File: config.mk
export PLATFORM = asap7
export DESIGN_NAME = sample_stream_bridge
export DESIGN_NICKNAME = d
export VERILOG_FILES = /design/src/rtl/sample_stream_bridge.sv
export SDC_FILE = /design/constraint.sdc
export NUM_CORES = 1
export LEC_CHECK = 0
export BUFFER_PORTS_ARGS = -buffer_cell BUFx2_ASAP7_75t_R
export CORE_MARGIN = 1
export CORE_UTILIZATION = 35
export CORNER = BC
export CTS_BUF_LIST = BUFx2_ASAP7_75t_R BUFx4_ASAP7_75t_R BUFx8_ASAP7_75t_R
export DETAILED_ROUTE_END_ITERATION = 8
export GPL_ROUTABILITY_DRIVEN = 0
export SYNTH_ARGS = -nofsm -noshare
export SYNTH_HDL_FRONTEND = slang
export SYNTH_SLANG_ARGS = --single-unit
File: constraint.sdc
# times in ps, capacitances in fF
create_clock -name clk -period 510 [get_ports clk]
set_input_delay 51 -clock clk [delete_from_list [all_inputs] [get_ports clk]]
set_output_delay 51 -clock clk [all_outputs]
set_load 0.5 [all_outputs]
File: src/rtl/sample_stream_bridge.sv
// Decimates the sine sample stream to one capture every DIV enabled clocks and buffers it in a FWFT FIFO for the FIR.
// Define OVF_COUNT_EN to add the 16-bit saturating ovf_count port alongside the sticky overflow flag.
module sample_stream_bridge #(
  parameter int DATA_W = 24,
  parameter int DEPTH  = 8,
  parameter int DIV    = 4
) (
  input  logic                     clk,
  input  logic                     rst_n,
  input  logic                     en,
  input  logic                     clr_ovf,
  input  logic [DATA_W-1:0]        sample_in,
  output logic [DATA_W-1:0]        out_data,
  output logic                     out_valid,
  input  logic                     out_ready,
  output logic                     sample_tick,
  output logic [$clog2(DEPTH):0]   level,
  output logic                     overflow
`ifdef OVF_COUNT_EN
  ,
  output logic [15:0]              ovf_count
`endif
);

  localparam int AW = $clog2(DEPTH);
  localparam int LW = AW + 1;
  localparam int CW = (DIV > 1) ? $clog2(DIV) : 1;
  localparam logic [CW-1:0] CNT_LAST = CW'(DIV - 1);
  localparam logic [LW-1:0] LEVEL_FULL = LW'(DEPTH);

  logic [CW-1:0]     cnt;
  logic [AW-1:0]     wr_ptr;
  logic [AW-1:0]     rd_ptr;
  logic [DATA_W-1:0] mem [DEPTH];

  logic attempt;
  logic full;
  logic rd;
  logic wr;
  logic drop;

  // Handshake: a sample transfers on every rising edge where out_valid and out_ready are both high;
  // out_valid depends only on occupancy and out_data holds steady until that transfer happens.
  assign out_valid = (level != '0);
  assign out_data  = mem[rd_ptr];
  assign full      = (level == LEVEL_FULL);
  assign attempt   = en && (cnt == CNT_LAST);
  assign rd        = out_valid && out_ready;
  assign wr        = attempt && (!full || rd);
  assign drop      = attempt && full && !rd;

  // Dropping en clears the divider so the next enable always waits a full DIV period.
  always_ff @(posedge clk or negedge rst_n) begin
    if (!rst_n) begin
      cnt <= '0;
    end else if (!en || cnt == CNT_LAST) begin
      cnt <= '0;
    end else begin
      cnt <= cnt + CW'(1);
    end
  end

  always_ff @(posedge clk or negedge rst_n) begin
    if (!rst_n) begin
      for (int i = 0; i < DEPTH; i++) mem[i] <= '0;
    end else if (wr) begin
      mem[wr_ptr] <= sample_in;
    end
  end

  always_ff @(posedge clk or negedge rst_n) begin
    if (!rst_n) begin
      wr_ptr      <= '0;
      rd_ptr      <= '0;
      level       <= '0;
      sample_tick <= 1'b0;
    end else begin
      sample_tick <= attempt;
      if (wr) wr_ptr <= wr_ptr + AW'(1);
      if (rd) rd_ptr <= rd_ptr + AW'(1);
      case ({wr, rd})
        2'b10:   level <= level + LW'(1);
        2'b01:   level <= level - LW'(1);
        default: level <= level;
      endcase
    end
  end

  // A drop on the same edge as clr_ovf still counts, so the flag never hides a fresh loss.
  always_ff @(posedge clk or negedge rst_n) begin
    if (!rst_n) begin
      overflow <= 1'b0;
    end else if (drop) begin
      overflow <= 1'b1;
    end else if (clr_ovf) begin
      overflow <= 1'b0;
    end
  end

`ifdef OVF_COUNT_EN
  always_ff @(posedge clk or negedge rst_n) begin
    if (!rst_n) begin
      ovf_count <= '0;
    end else if (drop) begin
      if (clr_ovf)                    ovf_count <= 16'd1;
      else if (ovf_count != 16'hFFFF) ovf_count <= ovf_count + 16'd1;
    end else if (clr_ovf) begin
      ovf_count <= '0;
    end
  end
`endif

endmodule

# Yosys cells after proc, flatten, opt, wreduce, memory -nomap -nowiden
# Index checks and enable logic that the tools add are counted.
[totals] ff_bits=206 inputBits=29 out_inout_bits=31 elab_cells=52
[op_classes] n_addsub=5 order_cmp=3 n_eq_ne=4 n_mux=10 bitwise_logic=2 n_reduce_logical=14
[op_table] operator="bitwise mux 192 bit" count=1
[op_table] operator="binary-select mux 24 bit (select 3 bit)" count=1
[op_table] operator="demux 24 bit (select 3 bit)" count=1
[op_table] operator="2-to-1 mux 24 bit" count=3
[op_table] operator="greater-or-equal comparator 4 bit (second input constant)" count=2
[op_table] operator="inverter 3 -> 4 bit" count=2
[op_table] operator="case mux 4 bit (2 select lines)" count=1
[op_table] operator="adder 3 x 1 -> 3 bit (second input constant)" count=2
[op_table] operator="logical AND 1 bit" count=6
[op_table] operator="adder 4 x 1 -> 4 bit (second input constant)" count=1
[op_table] operator="equality test 2 bit (second input constant)" count=2
[op_table] operator="equality test 4 bit (second input constant)" count=1
[op_table] operator="< comparator 4 x 1 -> 1 bit (second input constant)" count=1
[op_table] operator="nonzero test 2 bit" count=2
[op_table] operator="nonzero test 4 bit" count=1
[op_table] operator="subtractor 4 x 1 -> 4 bit (second input constant)" count=1
[op_table] operator="zero test 1 bit" count=3
[op_table] operator="adder 2 x 1 -> 2 bit (second input constant)" count=1
[op_table] operator="equality test 2 x 1 -> 1 bit (second input constant)" count=1
[op_table] operator="logical OR 1 bit" count=2
[op_table] operator="2-to-1 mux 1 bit" count=2
[op_table] operator="2-to-1 mux 2 bit" count=1

# Logic depth before layout (Yosys ltp)
[depth] depth_word=6 depth_mapped=7

# Least setup slack after synthesis
# OpenSTA, ideal clock, no wires.
[synth_path] path_kind="register to output" start="register rd_ptr[0]" end="output port out_data[14]" arrival_ps=170.4 required_ps=459.0 slack_ps=288.6 path_stages_with_launch=8 path_buffers=4 path_cell_list="DFFASRHQNx1 -> BUFx2 -> BUFx2 -> BUFx3 -> BUFx2 -> AO21x1 -> AO21x1 -> OA21x2"
[synth_between] elab_chain_cells=4
[synth_rtl] element="from (decl)" line_no="33" text="logic [AW-1:0] rd_ptr;"
[synth_rtl] element="from (signal assigned)" line_no="80" text="if (rd) rd_ptr <= rd_ptr + AW'(1);"
[synth_rtl] element="inverter 3 -> 4 bit (not written as such)" line_no="45" text="assign out_data = mem[rd_ptr];"
[synth_rtl] element="binary-select mux 24 bit (select 3 bit)" line_no="45"
[synth_rtl] element="2-to-1 mux 24 bit (not written as such) (2 in series)" line_no="45"
[synth_rtl] element="to (decl)" line_no="13" text="output logic [DATA_W-1:0] out_data,"
# No other way between the ends. The select of a mux whose other input is x is not followed.

# Final worst setup path
[layout_path] start="register rd_ptr[0]" end="output port out_data[13]"
# Same word-level chain as after synthesis.

==> results.toml <==
[run_status]
status = "finished, violations left"
violations = "max-slew violations"

[worst_setup_path]
rr_startpoint = "level[2]$_DFFE_PN0P_"
worstSetupStartpointType = "flop"
reg2reg_depth = 6
path_class = "reg -> out"
crit_path_end = "out_data[13]"
cp.arrival_ps = 323
worstPathMaxFanout = 59
reg2reg_to = "mem[94]$_DFFE_PN0P_"
required_ps = 459
reg2reg_slack_ps = 199
crit_path_start = "rd_ptr[0]$_DFFE_PN0P_"
critPathCaptureType = "primary output"

[yosys]
ys_seq_area_share_pct = 47.9
ys_seq_elements = 206
syn_inst = 1233
synth_cell_types = 30
synth_area_um2 = 163
synth_area_per_cell_um2 = 0.132
ys_warn_count = 1

[routing]
dr.first_iter.drc_count = 338
routed_wl_mm = 3.98
viasPerCell = 7.27
num_vias = 11600
drt_pass1_iterations = 4
ant_nets = 0
avgRoutedWirePerCell_um = 2.49
drc_errors = 0

[sta]
slew_headroom_pct = -13.3
tns_ps = 0
fmax_mhz = 2670
rsz0062_at_grt = "false"
drv_slew = 44
setup_slack_ps = 136
layout_min_cycle_time_ps = 374
hold_violations = 0
setup_violations = 0
fin_crit_sh_pct = 73.4
skew_ps = 3.75
worst_slew_pin_slew_ps = 362

[clock_tree]
cts_setup_buffers = 0
cts_buffers = 25
clock-root-buffer = "BUFx8"
cts.clk_slew.worst_paths_ps = 12
htree_num_levels = 1
insertion_delay_ps = 63
clkSinkCount = 206
cts_buffer_depth = 3
cts_tree = "built"

[floorplanning]
start_util_pct = 35.5
die_x_um = 23.6
core_um2 = 460
die_h_um = 23.6
die_area_um2 = 556
rows = 79
io_pins = 60

[global_route]
track_usage_pct = 8.41
grt_pass1_wl_mm = 5.93
grt.overflow.total = 0
grt_max_degree = 103
grt_pass1_vias = 10200

[place]
post-place-ws_ps = 201
dpl.hpwl_mm = 2.20
placed_cells = 1555
portBuffers = 59

[final_layout]
mostFrequentLayoutCell = "INVx1"
diodes = 0
fill_cells = 2282
area_delta_synth_final_pct = 10.3
drive_gt1_share_pct = 21.6
final_nets = 1455
final_cells = 1598
final_cell_mix = "INVx1 (209), DFFASRHQNx1 (206), TIEHIx1 (206)"

[power_and_ir_drop]
p_total_mw = 2.60
peakVddDrop_uv = 5240
p_per_area_mw_per_mm2 = 14400
leakagePower_nw = 84.4

[hold_path]
min_path_type = "in -> reg"

[job]
maxCapViolCount = 0
==> state kept, by name (all words and copies together) (netlist names) <==
register / cells
sample_tick: 1
level: 4
cnt: 2
wr_ptr: 3
mem: 192
overflow: 1
rd_ptr: 3
==> how the worst min path moves through the flow <==
| stage | slack, ps | from | depth (start not counted) | end |
|---|---|---|---|---|
| after floorplan | 34 | rst_n | 0 | cnt[0]$_DFF_PN0_ |
| after global placement | 48 | mem[157]$_DFFE_PN0P_ | 2 | mem[157]$_DFFE_PN0P_ |
| after detailed placement | 48 | mem[110]$_DFFE_PN0P_ | 2 | mem[110]$_DFFE_PN0P_ |
| after CTS | 1 | clr_ovf | 3 | overflow$_DFFE_PN0P_ |
| after global routing | 2 | clr_ovf | 3 | overflow$_DFFE_PN0P_ |
| final | 4 | clr_ovf | 3 | overflow$_DFFE_PN0P_ |
==> cells in the mapped netlist, drive strengths merged <==
master     count  area [um^2]
AO21         171         15.0
AO211          1        0.233
AO22           1        0.131
AND3         125         11.1
INV          209         9.14
XNOR2          5        0.802
TIEHI          1       0.0437
NOR2          30         2.80
AND2           5        0.437
AO32           1        0.117
NAND3          1        0.160
OR2            2        0.175
AND5           1        0.117
BUF          114         8.92
OAI21          1        0.117
FA             1        0.204
OA21         101         10.3
OR3          101         8.84
NAND2         77         6.91
AOI211         4        0.700
OA211         72         8.40
AND4           1        0.102
DFFASRHQN    206         78.1
XOR2           2        0.321
==> stage by stage <==
| step | hold WS, ps | cell area, um^2 | utilization [%] |
|---|---|---|---|
| global route | 1.52 | 180 | 39.1 |
| finish | 3.66 | 180 | 39.1 |
| CTS | 1.46 | 180 | 39.1 |
| detailed placement | 47.6 | 174 | 37.8 |
| global placement | 47.6 | 174 | 37.8 |
| floorplan | 34.1 | 172 | - |
==> final cells by class <==
| class | instances | area (um^2) | share of cell area (%) |
|---|---|---|---|
| Timing Repair Buffer | 74 | 5.86 | 3.26 |
| Tie cell | 206 | 9.01 | 5.01 |
| Clock buffer | 41 | 6.15 | 3.42 |
| Multi-Input combinational cell | 703 | 66.9 | 37.2 |
| Sequential cell | 206 | 78.1 | 43.4 |
| Tap cell | 158 | 4.61 | 2.56 |
| Inverter | 209 | 9.14 | 5.08 |
| Clock inverter | 1 | 0.0583 | 0.0324 |
==> cell families after synthesis <==
logic type                 after synthesis  synth area share, %
AOI/OAI and AO/OA                      352                 21.4
and+or+nand+nor                        343                 18.8
buffers and inverters                  323                 11.1
DFF                                    206                 47.9
xor gates and xnor gates                 7                0.688
adders and majority gates                1                0.125
other                                    1               0.0268
==> worst max-delay path: stages (launching register included) <==
cell and delay, ps:
DFFASRHQNx1 85, BUFx6f 36, OA211x2 47, AO21x1 17
OA21x2 18, BUFx2 14
==> where the power goes <==
| part | leakage [nW] | switching, mW | internal (mW) |
|---|---|---|---|
| logic | 56.8 | 0.629 | 0.610 |
| clock network | 5.19 | 0.221 | 0.298 |
| registers | 22.4 | 0.113 | 0.727 |
| total | 84.4 | 0.962 | 1.64 |
==> routing by layer <==
metal,wire (um),up-vias,track usage (%)
M1,-,4228,-
M2,1600,6621,20.9
M3,1910,716,16.8
M4,358,55,1.91
M5,100,0,1.51
M6,0,0,0
M7,0,-,0
==> timing repair <==
item / CTS / global route
endpoints found under the hold margin: 3 / 0
hold buffers: 1 / 0
resized for setup: 0 / 0
(Power assumes the default switching activity.)
